**config.mk**
```make
export PLATFORM = ihp-sg13g2
export DESIGN_NAME = systolic_feeder
export DESIGN_NICKNAME = d
export VERILOG_FILES = /design/src/rtl/systolic_feeder.sv
export SDC_FILE = /design/constraint.sdc
export NUM_CORES = 1
export LEC_CHECK = 0
export ABC_CLOCK_PERIOD_IN_PS = 1300
export BUFFER_PORTS_ARGS = -buffer_cell sg13g2_buf_2
export CAP_MARGIN = 0
export CORE_AREA = 18 18 161 164
export DETAILED_ROUTE_END_ITERATION = 12
export DIE_AREA = 0 0 179 182
export PLACE_DENSITY_LB_ADDON = 0.3
export SYNTH_ARGS = -nofsm -noshare
export SYNTH_HDL_FRONTEND = slang
export SYNTH_SLANG_ARGS = --single-unit
```
**constraint.sdc**
```tcl
create_clock -name clk -period 1.3 [get_ports clk]
set_input_delay 0.065 -clock clk [delete_from_list [all_inputs] [get_ports clk]]
set_output_delay 0.065 -clock clk [all_outputs]
set_load 0.05 [all_outputs]
```
**src/rtl/systolic_feeder.sv**
```systemverilog
// systolic_feeder: operand buffers for A and B plus the wavefront sequencer
// that clears the systolic array, streams skewed rows/columns into it and
// flags completion. Every output is registered.
`timescale 1ns/1ps
module systolic_feeder #(
  parameter int DATA_WIDTH = 8,
  parameter int A_ROWS     = 2,
  parameter int A_COLS     = 2,
  parameter int B_COLS     = 2,
  localparam int ROW_MAX   = (A_ROWS > A_COLS) ? A_ROWS : A_COLS,
  localparam int COL_MAX   = (A_COLS > B_COLS) ? A_COLS : B_COLS,
  localparam int ROW_W     = (ROW_MAX > 1) ? $clog2(ROW_MAX) : 1,
  localparam int COL_W     = (COL_MAX > 1) ? $clog2(COL_MAX) : 1
) (
  input  logic                  clk,
  input  logic                  reset,
  input  logic                  wr_en,
  input  logic                  wr_sel,
  input  logic [ROW_W-1:0]      wr_row,
  input  logic [COL_W-1:0]      wr_col,
  input  logic [DATA_WIDTH-1:0] wr_data,
  input  logic                  start,
  output logic                  busy,
  output logic                  arr_clr,
  output logic [DATA_WIDTH-1:0] a_out [A_ROWS],
  output logic [DATA_WIDTH-1:0] b_out [B_COLS],
  output logic                  done
);

  // Feed length: the last element enters the far corner PE after this many cycles.
  localparam int FEED_LEN = A_COLS + A_ROWS + B_COLS - 2;
  localparam int CNT_W    = (FEED_LEN > 0) ? $clog2(FEED_LEN + 1) : 1;
  localparam logic [CNT_W-1:0] CNT_LAST = CNT_W'(FEED_LEN - 1);

  typedef enum logic [1:0] {
    S_IDLE  = 2'd0,
    S_CLEAR = 2'd1,
    S_FEED  = 2'd2,
    S_DONE  = 2'd3
  } state_t;

  state_t                  state, state_nxt;
  logic [CNT_W-1:0]        cnt, cnt_nxt;
  logic [DATA_WIDTH-1:0]   a_buf [A_ROWS][A_COLS];
  logic [DATA_WIDTH-1:0]   b_buf [A_COLS][B_COLS];
  logic [DATA_WIDTH-1:0]   a_nxt [A_ROWS];
  logic [DATA_WIDTH-1:0]   b_nxt [B_COLS];

  // State and feed counter registers.
  always_ff @(posedge clk or negedge reset) begin
    if (!reset) begin
      state <= S_IDLE;
      cnt   <= '0;
    end else begin
      state <= state_nxt;
      cnt   <= cnt_nxt;
    end
  end

  // Next-state logic: one clear cycle, FEED_LEN feed cycles, one done cycle.
  always_comb begin
    state_nxt = state;
    cnt_nxt   = cnt;
    case (state)
      S_IDLE:  if (start) state_nxt = S_CLEAR;
      S_CLEAR: begin
        state_nxt = S_FEED;
        cnt_nxt   = '0;
      end
      S_FEED: begin
        if (cnt == CNT_LAST) begin
          state_nxt = S_DONE;
          cnt_nxt   = '0;
        end else begin
          cnt_nxt = cnt + CNT_W'(1);
        end
      end
      S_DONE:  state_nxt = S_IDLE;
      default: state_nxt = S_IDLE;
    endcase
  end

  // Operand buffers: writable only while idle. Matching against constant
  // loop indices means out-of-range addresses simply hit no element.
  always_ff @(posedge clk or negedge reset) begin
    if (!reset) begin
      for (int r = 0; r < A_ROWS; r++)
        for (int c = 0; c < A_COLS; c++)
          a_buf[r][c] <= '0;
      for (int r = 0; r < A_COLS; r++)
        for (int c = 0; c < B_COLS; c++)
          b_buf[r][c] <= '0;
    end else if (wr_en && (state == S_IDLE)) begin
      for (int r = 0; r < A_ROWS; r++)
        for (int c = 0; c < A_COLS; c++)
          if (!wr_sel && (int'(wr_row) == r) && (int'(wr_col) == c))
            a_buf[r][c] <= wr_data;
      for (int r = 0; r < A_COLS; r++)
        for (int c = 0; c < B_COLS; c++)
          if (wr_sel && (int'(wr_row) == r) && (int'(wr_col) == c))
            b_buf[r][c] <= wr_data;
    end
  end

  // Skewed wavefront for the upcoming cycle: lane i carries element t-i.
  // Signed int arithmetic keeps negative offsets from matching any element.
  always_comb begin
    for (int i = 0; i < A_ROWS; i++) begin
      a_nxt[i] = '0;
      if (state_nxt == S_FEED)
        for (int k = 0; k < A_COLS; k++)
          if ((int'(cnt_nxt) - i) == k) a_nxt[i] = a_buf[i][k];
    end
    for (int j = 0; j < B_COLS; j++) begin
      b_nxt[j] = '0;
      if (state_nxt == S_FEED)
        for (int k = 0; k < A_COLS; k++)
          if ((int'(cnt_nxt) - j) == k) b_nxt[j] = b_buf[k][j];
    end
  end

  // Registered outputs, derived from the state being entered.
  always_ff @(posedge clk or negedge reset) begin
    if (!reset) begin
      busy    <= 1'b0;
      arr_clr <= 1'b0;
      done    <= 1'b0;
      for (int i = 0; i < A_ROWS; i++) a_out[i] <= '0;
      for (int j = 0; j < B_COLS; j++) b_out[j] <= '0;
    end else begin
      busy    <= (state_nxt != S_IDLE);
      arr_clr <= (state_nxt == S_CLEAR);
      done    <= (state_nxt == S_DONE);
      for (int i = 0; i < A_ROWS; i++) a_out[i] <= a_nxt[i];
      for (int j = 0; j < B_COLS; j++) b_out[j] <= b_nxt[j];
    end
  end

endmodule

```
**ihp-sg13g2_excerpts/config.mk**
```make
# From ihp-sg13g2/config.mk (excerpt)
# A value set with ?= is a default, which the design's own settings replace.
export DONT_USE_CELLS += \
sg13g2_lgcp_1 \
sg13g2_sighold \
sg13g2_slgcp_1 \
sg13g2_dfrbp_2
export IO_PLACER_V ?= Metal2
export IO_PLACER_H ?= Metal3
export MIN_ROUTING_LAYER    ?= Metal2
export MAX_ROUTING_LAYER    ?= Metal5
```
**ihp-sg13g2_excerpts/tech.lef**
```lef
# From ihp-sg13g2/lef/sg13g2_tech.lef (excerpt)
LAYER Metal1
  TYPE ROUTING ;
  DIRECTION HORIZONTAL ;
  PITCH 0.42 ;
  WIDTH 0.16 ;
END Metal1
LAYER Metal2
  TYPE ROUTING ;
  DIRECTION VERTICAL ;
  PITCH 0.48 ;
  WIDTH 0.20 ;
END Metal2
LAYER Metal3
  TYPE ROUTING ;
  DIRECTION HORIZONTAL ;
  PITCH 0.42 ;
  WIDTH 0.20 ;
END Metal3
LAYER Metal4
  TYPE ROUTING ;
  DIRECTION VERTICAL ;
  PITCH 0.48 ;
  WIDTH 0.20 ;
END Metal4
LAYER Metal5
  TYPE ROUTING ;
  DIRECTION HORIZONTAL ;
  PITCH 0.42 ;
  WIDTH 0.20 ;
END Metal5
# From ihp-sg13g2/lef/sg13g2_stdcell.lef (excerpt)
SITE CoreSite
  CLASS CORE ;
  SIZE 0.48 BY 3.78 ;
END CoreSite
```
**ihp-sg13g2_excerpts/setRC.tcl**
```tcl
# From ihp-sg13g2/setRC.tcl (excerpt)
# Resistance in kohm and capacitance in pF, per um of wire. Final timing uses extracted values instead.
set_layer_rc -layer Metal2 -resistance 2.53519E-03 -capacitance 1.69121E-04
set_layer_rc -layer Metal3 -resistance 1.54329E-03 -capacitance 1.82832E-04
set_layer_rc -layer Metal4 -resistance 6.31424E-04 -capacitance 1.66454E-04
set_layer_rc -layer Metal5 -resistance 6.84051E-04 -capacitance 8.57431E-05
set_wire_rc -signal -resistance 2.07259E-03 -capacitance 1.73072E-04
set_wire_rc -clock -resistance 2.48603E-03 -capacitance 1.44812E-04
```
**ihp-sg13g2_excerpts/cells.lib**
```liberty
/* An excerpt, not the whole library; the values are those that the flow read. It holds, for a
   selection of cell families, the type with the most instances after synthesis of run 1. Some cells
   of the worst setup path after synthesis of run 1 are included. Delay tables are given for some
   arcs of that path. Of an arc's conditions, only those that set its delay on the path are kept.
   The other tables are samples, cut to their first index points. Other cells, attributes and tables
   are omitted. */
/* ihp-sg13g2/lib/sg13g2_stdcell_typ_1p20V_25C.lib */
library (sg13g2_stdcell_typ_1p20V_25C) {
  delay_model : table_lookup;
  capacitive_load_unit (1,pf);
  leakage_power_unit : "1pW";
  time_unit : "1ns";
  voltage_unit : "1V";
  input_threshold_pct_fall : 50;
  input_threshold_pct_rise : 50;
  nom_temperature : 25;
  nom_voltage : 1.2;
  output_threshold_pct_fall : 50;
  output_threshold_pct_rise : 50;
  slew_lower_threshold_pct_fall : 20;
  slew_lower_threshold_pct_rise : 20;
  slew_upper_threshold_pct_fall : 80;
  slew_upper_threshold_pct_rise : 80;
  operating_conditions (sg13g2_stdcell_typ_1p20V_25C) {
    process : 1;
    temperature : 25;
    voltage : 1.2;
  }
  lu_table_template (TIMING_DELAY_7x7ds1) {
    variable_1 : input_net_transition;
    variable_2 : total_output_net_capacitance;
  }
  power_lut_template (passive_POWER_7x1ds1) {
    variable_1 : input_transition_time;
  }
  cell (sg13g2_buf_1) {
    area : 7.2576;
    cell_leakage_power : 110.317;
    pin (X) {
      direction : "output";
      function : "A";
    }
    pin (A) {
      direction : "input";
      capacitance : 0.00226339;
      rise_capacitance : 0.00229273;
      fall_capacitance : 0.00223405;
    }
  }
  cell (sg13g2_buf_8) {
    area : 23.5872;
    pin (X) {
      direction : "output";
      function : "A";
      timing () {
        related_pin : "A";
        timing_sense : positive_unate;
        timing_type : combinational;
        cell_fall (TIMING_DELAY_7x7ds1) {
          index_1 ("0.0186, 0.0966, 0.174, 0.3294, 0.6408, 1.263, 2.5074");
          index_2 ("0.001, 0.1872, 0.312, 0.5184, 0.864, 1.44, 2.4");
          values ( \
            "0.0630408, 0.128584, 0.164302, 0.222447, 0.319423, 0.480942, 0.749679", \
            "0.100198, 0.166951, 0.202729, 0.260967, 0.357986, 0.519298, 0.787991", \
            "0.124937, 0.193854, 0.229647, 0.287936, 0.384826, 0.546217, 0.814808", \
            "0.160674, 0.234479, 0.270332, 0.328381, 0.425315, 0.58644, 0.855168", \
            "0.209615, 0.292884, 0.329405, 0.386781, 0.483137, 0.643491, 0.912004", \
            "0.270826, 0.368124, 0.405768, 0.465241, 0.5607, 0.720198, 0.98756", \
            "0.347584, 0.465706, 0.509064, 0.569767, 0.666411, 0.82741, 1.09411" \
          );
        }
      }
    }
    pin (A) {
      direction : "input";
      capacitance : 0.00856578;
      rise_capacitance : 0.00870885;
      fall_capacitance : 0.00842272;
    }
  }
  cell (sg13g2_dfrbpq_1) {
    area : 48.9888;
    cell_leakage_power : 510.516;
    pin (Q) {
      direction : "output";
      function : "IQ";
    }
    pin (CLK) {
      direction : "input";
      capacitance : 0.00276968;
      rise_capacitance : 0.00296935;
      fall_capacitance : 0.00253673;
      internal_power () {
        rise_power (passive_POWER_7x1ds1) {
          index_1 ("0.0186, 0.0966");
          values ( \
            "0.0110468, 0.0106605" \
          );
        }
      }
    }
    pin (D) {
      direction : "input";
      capacitance : 0.00141962;
      rise_capacitance : 0.00140953;
      fall_capacitance : 0.00142972;
    }
    pin (RESET_B) {
      direction : "input";
      capacitance : 0.00508666;
      rise_capacitance : 0.00509659;
      fall_capacitance : 0.00507838;
    }
    ff (IQ,IQN) {
      clear : "RESET_B'";
      clocked_on : "CLK";
      next_state : "D";
    }
  }
  cell (sg13g2_inv_1) {
    area : 5.4432;
    cell_leakage_power : 63.0032;
    pin (Y) {
      direction : "output";
      function : "!(A)";
    }
    pin (A) {
      direction : "input";
      capacitance : 0.00286745;
      rise_capacitance : 0.0029192;
      fall_capacitance : 0.00281571;
    }
  }
  cell (sg13g2_mux2_1) {
    area : 18.144;
    cell_leakage_power : 246.339;
    pin (X) {
      direction : "output";
      function : "(!S*A0)+(S*A1)";
      timing () {
        related_pin : "S";
        timing_sense : negative_unate;
        timing_type : combinational;
        when : "(A0 * !A1)";
        cell_fall (TIMING_DELAY_7x7ds1) {
          index_1 ("0.0186, 0.0966, 0.174, 0.3294, 0.6408, 1.263, 2.5074");
          index_2 ("0.001, 0.0234, 0.039, 0.0648, 0.108, 0.18, 0.3");
          values ( \
            "0.138607, 0.204684, 0.240811, 0.299048, 0.395457, 0.555442, 0.821987", \
            "0.171992, 0.237997, 0.274246, 0.332492, 0.428918, 0.58914, 0.855724", \
            "0.193266, 0.259153, 0.295551, 0.353757, 0.450214, 0.610351, 0.876965", \
            "0.223782, 0.289763, 0.326061, 0.384371, 0.480781, 0.640974, 0.90745", \
            "0.268417, 0.334422, 0.370815, 0.429111, 0.525507, 0.685743, 0.952196", \
            "0.330238, 0.396961, 0.433315, 0.491585, 0.588106, 0.748273, 1.01484", \
            "0.412935, 0.481315, 0.517845, 0.576458, 0.672935, 0.833431, 1.0999" \
          );
        }
      }
    }
    pin (A0) {
      direction : "input";
      capacitance : 0.00278055;
      rise_capacitance : 0.00282301;
      fall_capacitance : 0.00273808;
    }
    pin (A1) {
      direction : "input";
      capacitance : 0.00288461;
      rise_capacitance : 0.0029269;
      fall_capacitance : 0.00284232;
    }
    pin (S) {
      direction : "input";
      capacitance : 0.00505031;
      rise_capacitance : 0.00509659;
      fall_capacitance : 0.00500403;
    }
  }
  cell (sg13g2_nand4_1) {
    area : 10.8864;
    cell_leakage_power : 91.5718;
    pin (Y) {
      direction : "output";
      function : "!(A*B*C*D)";
    }
    pin (A) {
      direction : "input";
      capacitance : 0.00287103;
      rise_capacitance : 0.00290247;
      fall_capacitance : 0.00283958;
    }
    pin (B) {
      direction : "input";
      capacitance : 0.00301034;
      rise_capacitance : 0.00310698;
      fall_capacitance : 0.00291369;
    }
    pin (C) {
      direction : "input";
      capacitance : 0.00302907;
      rise_capacitance : 0.00313842;
      fall_capacitance : 0.00291972;
    }
    pin (D) {
      direction : "input";
      capacitance : 0.00299934;
      rise_capacitance : 0.00312127;
      fall_capacitance : 0.00287742;
    }
  }
}
```
# == Cells and area after synthesis of run 1, for the excerpt's cell types ==
# synth_cell_usage
cell_type,n,total_area_um2
dfrbpq_1,104,5094.8
mux2_1,64,1161.2
nand4_1,32,348.4
inv_1,21,114.3
buf_1,19,137.9
buf_8,1,23.6
other types (21),104,1083.2
all cells,345,7963.4

# == Slew, load and delay along the worst setup path after synthesis of run 1 ==
# Ideal clock, no wire load.
# synth_launch
kind,register -> register
launch_clock_arrival_ns,0.0000
# synth_arcs
cell_type,arc,edges,input_transition_ns,load_pF,arc_delay_ns,out_arrival_ns
dfrbpq_1,CLK->Q,rise->fall,0.0000,0.0084,0.1635,0.1635
buf_8,A->X,fall->fall,0.0358,0.0300,0.0815,0.2450
or2_1,A->X,fall->fall,0.0273,0.0036,0.1034,0.3483
buf_4,A->X,fall->fall,0.0306,0.0219,0.0828,0.4311
nor4_2,C->Y,fall->rise,0.0320,0.0408,0.3347,0.7658
mux2_1,S->X,rise->fall,0.3961,0.0014,0.2346,1.0004
# synth_capture
t_arrival_ns,1.0004
required_ns,1.1779
slack_ns,0.1775

==> results of run 1 <==
-- cells by family after synthesis --
kind of cell    count (synthesis)  synth area share, %
simple gates                  112                 14.3
buf+inv                        45                 3.99
mux                            65                 14.8
compound gates                 19                 2.89
flops                         104                 64.0
-- metrics by stage --
| step | utilization (%) | std cells | total power [W] | setup WS (ns) |
|---|---|---|---|---|
| after CTS | 46.1 | 450 | 0.0124 | 0.142 |
| after global placement | 42.2 | 424 | 0.00955 | 0.184 |
| final | 46.1 | 450 | 0.0123 | 0.119 |
| after floorplan | - | 345 | 0.00873 | 0.177 |
| after global routing | 46.1 | 450 | 0.0128 | 0.0638 |
| after detailed placement | 42.2 | 424 | 0.00960 | 0.140 |
-- metal layers --
metal	wire length [um]	global-route usage, %	up-vias
Metal5	0	0	-
Metal3	6540	10.1	48
Metal4	261	0.0812	0
Metal2	7210	14.3	1368
Metal1	-	-	1528
-- power breakdown --
group	total (W)	switching (W)	internal [W]
clock network	0.00277	0.000912	0.00186
registers	0.00682	0.000467	0.00635
logic	0.00272	0.00160	0.00112
-- state kept, by name (all words and copies together), names as in the netlist --
| signal | flops |
|---|---|
| done | 1 |
| arr_clr | 1 |
| b_buf | 32 |
| b_out | 16 |
| cnt | 3 |
| state | 2 |
| a_out | 16 |
| a_buf | 32 |
| busy | 1 |
-- worst max-delay path by stage --
stage	slack, ns	cells past startpoint	endpoint
6_report	0.12	5	a_out[0]$_DFF_PN0_
5_1_grt	0.06	5	a_out[0]$_DFF_PN0_
4_1_cts	0.14	5	a_out[0]$_DFF_PN0_
3_5_place_dp	0.14	5	b_out[6]$_DFF_PN0_
3_3_place_gp	0.18	5	a_out[5]$_DFF_PN0_
2_1_floorplan	0.18	5	b_buf[16]$_DFFE_PN0P_
-- critical path, stage by stage (launching register included) --
cell      delay, ns
dfrbpq_1       0.21
buf_1          0.15
nand2b_1       0.20
buf_1          0.18
nor4_1         0.20
a21o_1         0.12
-- synth_stat cells (all sizes together) --
library cell    n
o21ai           2
a21oi           1
a21o           16
nor3            6
or4             2
inv            21
nor2            5
dfrbpq        104
nand4          32
nor4           18
nand3b          1
nand2          18
or2             3
nor2b           2
and2            1
nand2b          5
or3             1
buf            24
mux2           65
nand3          18
-- repair_timing --
item | in CTS | in global routing
gates resized for setup | 0 | 0
hold buffers | 1 | 0
hold endpoints to repair | 2 | 0
-- cell type report --
cell class	count	area [um^2]	share of cell area (%)
Sequential cell	104	5090	53.9
Multi-Input combinational cell	196	2550	27.0
Timing Repair Buffer	104	891	9.43
Clock buffer	17	749	7.93
Inverter	21	114	1.21
Clock inverter	8	43.5	0.461
==> flow_summary.ini, run 1 <==
[detailed_routing]
drt-total-wl_um = 14000
firstDrtPassIters = 4
drc = 0
antenna_left = 0
vias_per_cell = 6.54
drt_iter0_markers = 131
wl_per_cell_um = 31.1
num_vias = 2944

[finish]
final_cell_mix = dfrbpq_1, mux2_1, buf_2, buf_1, nand4_1
nNetsFinal = 459
antennaDiodeCount = 0
drive_gt1_share_pct = 18.9
stdcell_area_mm2 = 0.00944
nFillCells = 1158
syn2layout_area_growth_pct = 18.6
mostFrequentLayoutCell = dfrbpq_1

[critical_path]
cp-start-kind = flop
crit_path_end_kind = flop
path_max_fanout = 7
startpoint = state[1]$_DFF_PN0_
worstPathRequired_ns = 1.48
r2r-start = state[1]$_DFF_PN0_
reg2reg_slack_ns = 0.12
worstRegToRegCells = 5
critPathArrivalTime_ns = 1.36
r2r_end = a_out[0]$_DFF_PN0_
crit_type = flop to flop

[floorplanning]
ioPinCount = 50
coreArea_mm2 = 0.0205
taps = 0
dieArea_mm2 = 0.0326
fp.dieW_um = 179
die_height_um = 182
rows = 38
initial_utilization_pct = 38.9

[logic_synthesis]
ys_seq_area_share_pct = 64.0
yosysUniqueCellTypes = 27
netlist_instances = 345
ys_top_cells_by_area = dfrbpq_1, mux2_1, nand4_1, a21o_1, nor4_1
ys_seq_elements = 104
syn-cell-area_mm2 = 0.00796
synth_top_area_cell = dfrbpq_1
syn_area_per_cell_um2 = 23.1
ys_warn_count = 1
synth_top_cell_area_share_pct = 64.0
synth_nets = 360

[timing]
fmax_ghz = 0.847
drv_fanout = 1
skew_ns = 0.00545
setup_tns_ns = 0
rsz0062_at_grt = no
drv_slew = 0
slew_headroom_pct = 88.0
setup_violations = 0
hold_viol = 0
worst_pin_slew_ns = 0.300
finalCriticalPeriod_ns = 1.18
worst_hold_slack_ns = 0.0111
fin_crit_sh_pct = 90.8

[placement]
port_buffers = 49
dpl.hpwl_um = 10100
routabilityCongestion = 0.490
dpl_cell_area_mm2 = 0.00863

[global_route]
grtUsageTotal_pct = 6.04
antenna_found_initial = 0
grt_pass1_wl_um = 21900
grt_overflow = 0
grt_max_degree = 17
grt_pass1_vias = 3236

[clock_network]
cts.sinks = 104
clk_pin_slew_worst_paths_ns = 0.03
postCtsSetupBuffers = 0
h-tree-depth = 4
clock_path_buffers = 2
numCtsBuffers = 17
cts_tree = done
clock_tree.root_cell = buf_8
clock_latency_ns = 0.30

[min_path]
hold_class = input pin to asynchronous set/reset pin

[power]
leakagePower_nw = 754
powerDensity_mw_per_mm2 = 1300
ir_drop_uv = 28600

[status]
outcome = complete, but fails checks
violations = max-fanout violations

[run]
drv_cap = 0
Note: power is estimated with default switching activity, not from simulation.
==> run 2: changes to the inputs <==
--- a/config.mk
+++ b/config.mk
@@ -8,9 +8,9 @@
 export ABC_CLOCK_PERIOD_IN_PS = 1300
 export BUFFER_PORTS_ARGS = -buffer_cell sg13g2_buf_2
 export CAP_MARGIN = 0
-export CORE_AREA = 18 18 161 164
+export CORE_AREA = 18 18 170 173
 export DETAILED_ROUTE_END_ITERATION = 12
-export DIE_AREA = 0 0 179 182
+export DIE_AREA = 0 0 188 191
 export PLACE_DENSITY_LB_ADDON = 0.3
 export SYNTH_ARGS = -nofsm -noshare
 export SYNTH_HDL_FRONTEND = slang
==> run 2 against run 1 <==
The flow still finishes with violations (max-fanout violations). Global-route usage is 0.22 points lower. Flip-flop and latch count stayed put. Critical path type unchanged. First-iteration DRC count is 23% higher.
==> flow_summary.ini, run 2 (synthesis results as in run 1) <==
[finish]
fin_util_pct = 41.1
top_regs = a_buf x32, b_buf x32
drive_gt1_share_pct = 19.6
syn2layout_area_growth_pct = 18.3
layoutNonFillerInstCount = 448
mostFrequentLayoutCell = dfrbpq_1
antennaDiodeCount = 0
final_cell_mix = dfrbpq_1, mux2_1, buf_2, buf_1, nand4_1
nNetsFinal = 457

[critical_path]
crit_path_end_kind = flop
path_max_fanout = 8
reg2reg_slack_ns = 0.18
startpoint = state[0]$_DFF_PN0_
r2r_end = a_out[15]$_DFF_PN0_
critPathArrivalTime_ns = 1.30
r2r-start = state[0]$_DFF_PN0_
worstPathRequired_ns = 1.47
crit_type = flop to flop
cp-start-kind = flop
worstRegToRegCells = 6

[clock_network]
numCtsBuffers = 17
h-tree-depth = 4
clock_path_buffers = 2
cts_tree = done
clk_pin_slew_worst_paths_ns = 0.03
clock_tree.root_cell = buf_8
postCtsSetupBuffers = 0
clock_latency_ns = 0.30
holdBufCountCts = 2
cts_resized = 0
cts.sinks = 104

[detailed_routing]
drt_iter0_markers = 161
drc = 0
num_vias = 2920
antenna_left = 0
drt-total-wl_um = 14500
firstDrtPassIters = 4
vias_per_cell = 6.52
wl_per_cell_um = 32.3

[timing]
rsz0062_at_grt = no
hold_viol = 0
slew_headroom_pct = 88.5
worst_pin_slew_ns = 0.288
skew_ns = 0.00303
worst_hold_slack_ns = 0.0265
drv_slew = 0
setup_violations = 0
fin_crit_sh_pct = 86.3
fmax_ghz = 0.891
setup_tns_ns = 0
drv_fanout = 1
finalCriticalPeriod_ns = 1.12

[global_route]
grt_pass1_wl_um = 23300
grt_pass1_vias = 3244
antenna_found_initial = 0
grt_max_degree = 17
grt_overflow = 0
grtUsageTotal_pct = 5.81

[min_path]
whs_endpoint = b_buf[30]$_DFFE_PN0P_
hold_class = input pin to flop
min_from = wr_data[6]
min_path_cells = 2

[floorplanning]
dieArea_mm2 = 0.0359
rows = 40
initial_utilization_pct = 34.7
fp.dieW_um = 188
taps = 0
die_height_um = 191
coreArea_mm2 = 0.0229
ioPinCount = 50

[status]
outcome = complete, but fails checks
violations = max-fanout violations

[power]
ir_drop_uv = 26600
powerDensity_mw_per_mm2 = 1310
leakagePower_nw = 903
power_w = 0.0123

[placement]
dpl.hpwl_um = 10400
routabilityCongestion = 0.466
port_buffers = 49
post-place-cells = 421

[run]
drv_cap = 0
run 2: changes by cell type in the layout (fill, tap and decap cells not counted), sizes merged:
cell,delta
buf,-3
dlygate4sd3,+1
run 2: worst max-delay path, stage by stage, from the launching register on:
cell and delay [ns]:
dfrbpq_1 0.19, buf_1 0.12, nor2b_1 0.13, buf_2 0.16
buf_1 0.18, nand4_1 0.15, nand3_1 0.08
run 2: per-stage QoR:
stage          instance area (um^2)  setup WS, ns
2_1_floorplan                  7960         0.177
3_3_place_gp                   8600         0.216
3_5_place_dp                   8600         0.195
4_1_cts                        9420         0.186
5_1_grt                        9420        0.0759
6_report                       9420         0.178
run 2: power by group:
| part | switching [W] | internal, W |
|---|---|---|
| sequential | 0.000476 | 0.00635 |
| clock | 0.000925 | 0.00186 |
| combinational | 0.00161 | 0.00110 |
run 2: per-layer routing:
| metal | global-route usage (%) | wire (um) | up-vias |
|---|---|---|---|
| Metal5 | 0 | 0 | - |
| Metal2 | 15.0 | 7790 | 1365 |
| Metal4 | 0 | 132 | 0 |
| Metal3 | 8.98 | 6570 | 34 |
| Metal1 | - | - | 1521 |
run 2: layout make-up:
cell class / instances / area [um^2]
clock inverters: 8 / 43.5
repair buffers: 102 / 871
flip-flops and latches: 104 / 5090
inverters: 21 / 114
clock buffers: 17 / 749
fillers: 1379 / 13500
multi-input cells: 196 / 2550
run 2: how the worst max path moves through the flow:
stage               cells past startpoint                     to
floorplan                               5  b_buf[16]$_DFFE_PN0P_
global placement                        6    b_out[15]$_DFF_PN0_
detailed placement                      6    a_out[12]$_DFF_PN0_
CTS                                     6    a_out[12]$_DFF_PN0_
global route                            6    b_out[15]$_DFF_PN0_
finish                                  6    a_out[15]$_DFF_PN0_
==> run 3: changes to the inputs <==
==> constraint.sdc (replaced) <==
create_clock -name clk -period 1.3 [get_ports clk]
set_input_delay 0.13 -clock clk [delete_from_list [all_inputs] [get_ports clk]]
set_output_delay 0.13 -clock clk [all_outputs]
set_load 0.05 [all_outputs]
==> run 3 against run 2 <==
Via count is 0.31% higher. The run still ends with max-fanout violations unresolved. Critical path depth stayed put. Register-to-register slack worse by 0.05 ns. Flip-flop and latch count stayed put. Cell area is 0.31% lower. Sequential share of layout area is 0.17 points higher. Clock-buffer cell count stayed put. Worst hold slack worse by 0.014 ns. Total power is 0.19% lower. Utilization is 0.13 points lower. Maximum frequency is 3.9% lower.
==> flow_summary.ini, run 3 (synthesis results as in run 1) <==
[timing]
hold_viol = 0
skew_ns = 0.00898
drv_slew = 0
setup_tns_ns = 0
fin_crit_sh_pct = 89.8
slew_headroom_pct = 88.2
drv_fanout = 1
rsz0062_at_grt = no
finalCriticalPeriod_ns = 1.17
worst_pin_slew_ns = 0.295
fmax_ghz = 0.857
setup_violations = 0
worst_hold_slack_ns = 0.0120

[floorplanning]
ioPinCount = 50
dieArea_mm2 = 0.0359
coreArea_mm2 = 0.0229
taps = 0
fp.dieW_um = 188
rows = 40
die_height_um = 191
initial_utilization_pct = 34.7

[global_route]
grt.busiest_layer = Metal2
grt_use_metal3_pct = 9.19
grt_overflow = 0
grt_pass1_wl_um = 22800
grt_max_degree = 17
grt_pass1_vias = 3201
grtUsageTotal_pct = 5.68
use_metal4_pct = 0
grtUsagemetal2_pct = 14.1
antenna_found_initial = 0

[placement]
routabilityCongestion = 0.469
port_buffers = 49
dpl.hpwl_um = 10300

[detailed_routing]
drc = 0
drt-total-wl_um = 14300
num_vias = 2929
drt_iter0_markers = 130
vias_per_cell = 6.55
firstDrtPassIters = 4
wl_per_cell_um = 31.9
antenna_left = 0

[finish]
nFillCells = 1354
antennaDiodeCount = 0
drive_gt1_share_pct = 19.2
final_cell_mix = dfrbpq_1, mux2_1, buf_2, buf_1, nand4_1
syn2layout_area_growth_pct = 18.0
top_regs = a_buf x32, b_buf x32
nNetsFinal = 456
mostFrequentLayoutCell = dfrbpq_1

[critical_path]
r2r-start = state[0]$_DFF_PN0_
crit_path_end_kind = flop
r2r_end = a_out[12]$_DFF_PN0_
critPathArrivalTime_ns = 1.34
crit_type = flop to flop
cp-start-kind = flop
reg2reg_slack_ns = 0.13
worstRegToRegCells = 6
worstPathRequired_ns = 1.48
path_max_fanout = 8

[run]
drv_cap = 0

[clock_network]
clock_path_buffers = 2
postCtsSetupBuffers = 0
clock_latency_ns = 0.30
h-tree-depth = 4
holdBufCountCts = 0
cts.sinks = 104
numCtsBuffers = 17
cts_tree = done
clock_tree.root_cell = buf_8
clk_pin_slew_worst_paths_ns = 0.03
cts_resized = 0

[min_path]
whs_endpoint = arr_clr$_DFF_PN0_
min_path_cells = 3
min_from = start
hold_class = input pin to flop

[power]
leakagePower_nw = 911
ir_drop_uv = 14200
powerDensity_mw_per_mm2 = 1310

[status]
outcome = complete, but fails checks
violations = max-fanout violations
-- run 3: cell types whose count changed in the layout (fill, tap and decap cells not counted) --
cell / delta
buf_1: +3
dlygate4sd3_1: -2
buf_2: -2
-- run 3: area by class of cell --
class / instances / area, um^2 / area share (%)
clock buffers: 17 / 749 / 7.98
clock inverters: 8 / 43.5 / 0.463
inverters: 21 / 114 / 1.22
multi-input cells: 196 / 2550 / 27.2
flip-flops and latches: 104 / 5090 / 54.2
repair buffers: 101 / 842 / 8.96
-- run 3: where the power goes --
group / total (W) / switching (W) / internal, W
Clock: 0.00280 / 0.000934 / 0.00186
Combinational: 0.00267 / 0.00159 / 0.00109
Sequential: 0.00683 / 0.000478 / 0.00635
Total: 0.0123 / 0.00300 / 0.00930
-- run 3: per-stage QoR --
step / cell area (um^2) / instances / utilization [%] / worst slack, ns / total power [W]
after floorplan: 7960 / 345 / - / 0.177 / 0.00873
after global placement: 8600 / 422 / 37.5 / 0.207 / 0.00953
after detailed placement: 8600 / 422 / 37.5 / 0.146 / 0.00957
after CTS: 9390 / 447 / 41.0 / 0.143 / 0.0124
after global routing: 9390 / 447 / 41.0 / 0.0407 / 0.0128
final: 9390 / 447 / 41.0 / 0.133 / 0.0123
-- run 3: worst max-delay path by stage --
| stage | start | endpoint | slack, ns | depth (start not counted) |
|---|---|---|---|---|
| after floorplan | state[1]$_DFF_PN0_ | b_buf[16]$_DFFE_PN0P_ | 0.18 | 5 |
| final | state[0]$_DFF_PN0_ | a_out[12]$_DFF_PN0_ | 0.13 | 6 |
| after CTS | state[0]$_DFF_PN0_ | a_out[12]$_DFF_PN0_ | 0.14 | 6 |
| after global placement | state[1]$_DFF_PN0_ | b_buf[29]$_DFFE_PN0P_ | 0.21 | 3 |
| after global routing | state[0]$_DFF_PN0_ | a_out[15]$_DFF_PN0_ | 0.04 | 6 |
| after detailed placement | state[0]$_DFF_PN0_ | a_out[12]$_DFF_PN0_ | 0.15 | 6 |
-- run 3: worst max-delay path: stages (launching register included) --
cell and delay, ns:
dfrbpq_1 0.19, buf_1 0.12, nor2b_1 0.13, buf_1 0.19
buf_1 0.19, nand4_1 0.15, nand3_1 0.07
-- run 3: layer usage --
metal   wire, um  vias to the layer above
Metal1         -                     1518
Metal2      7260                     1369
Metal3      6680                       40
Metal4       309                        2
Metal5         6                        -
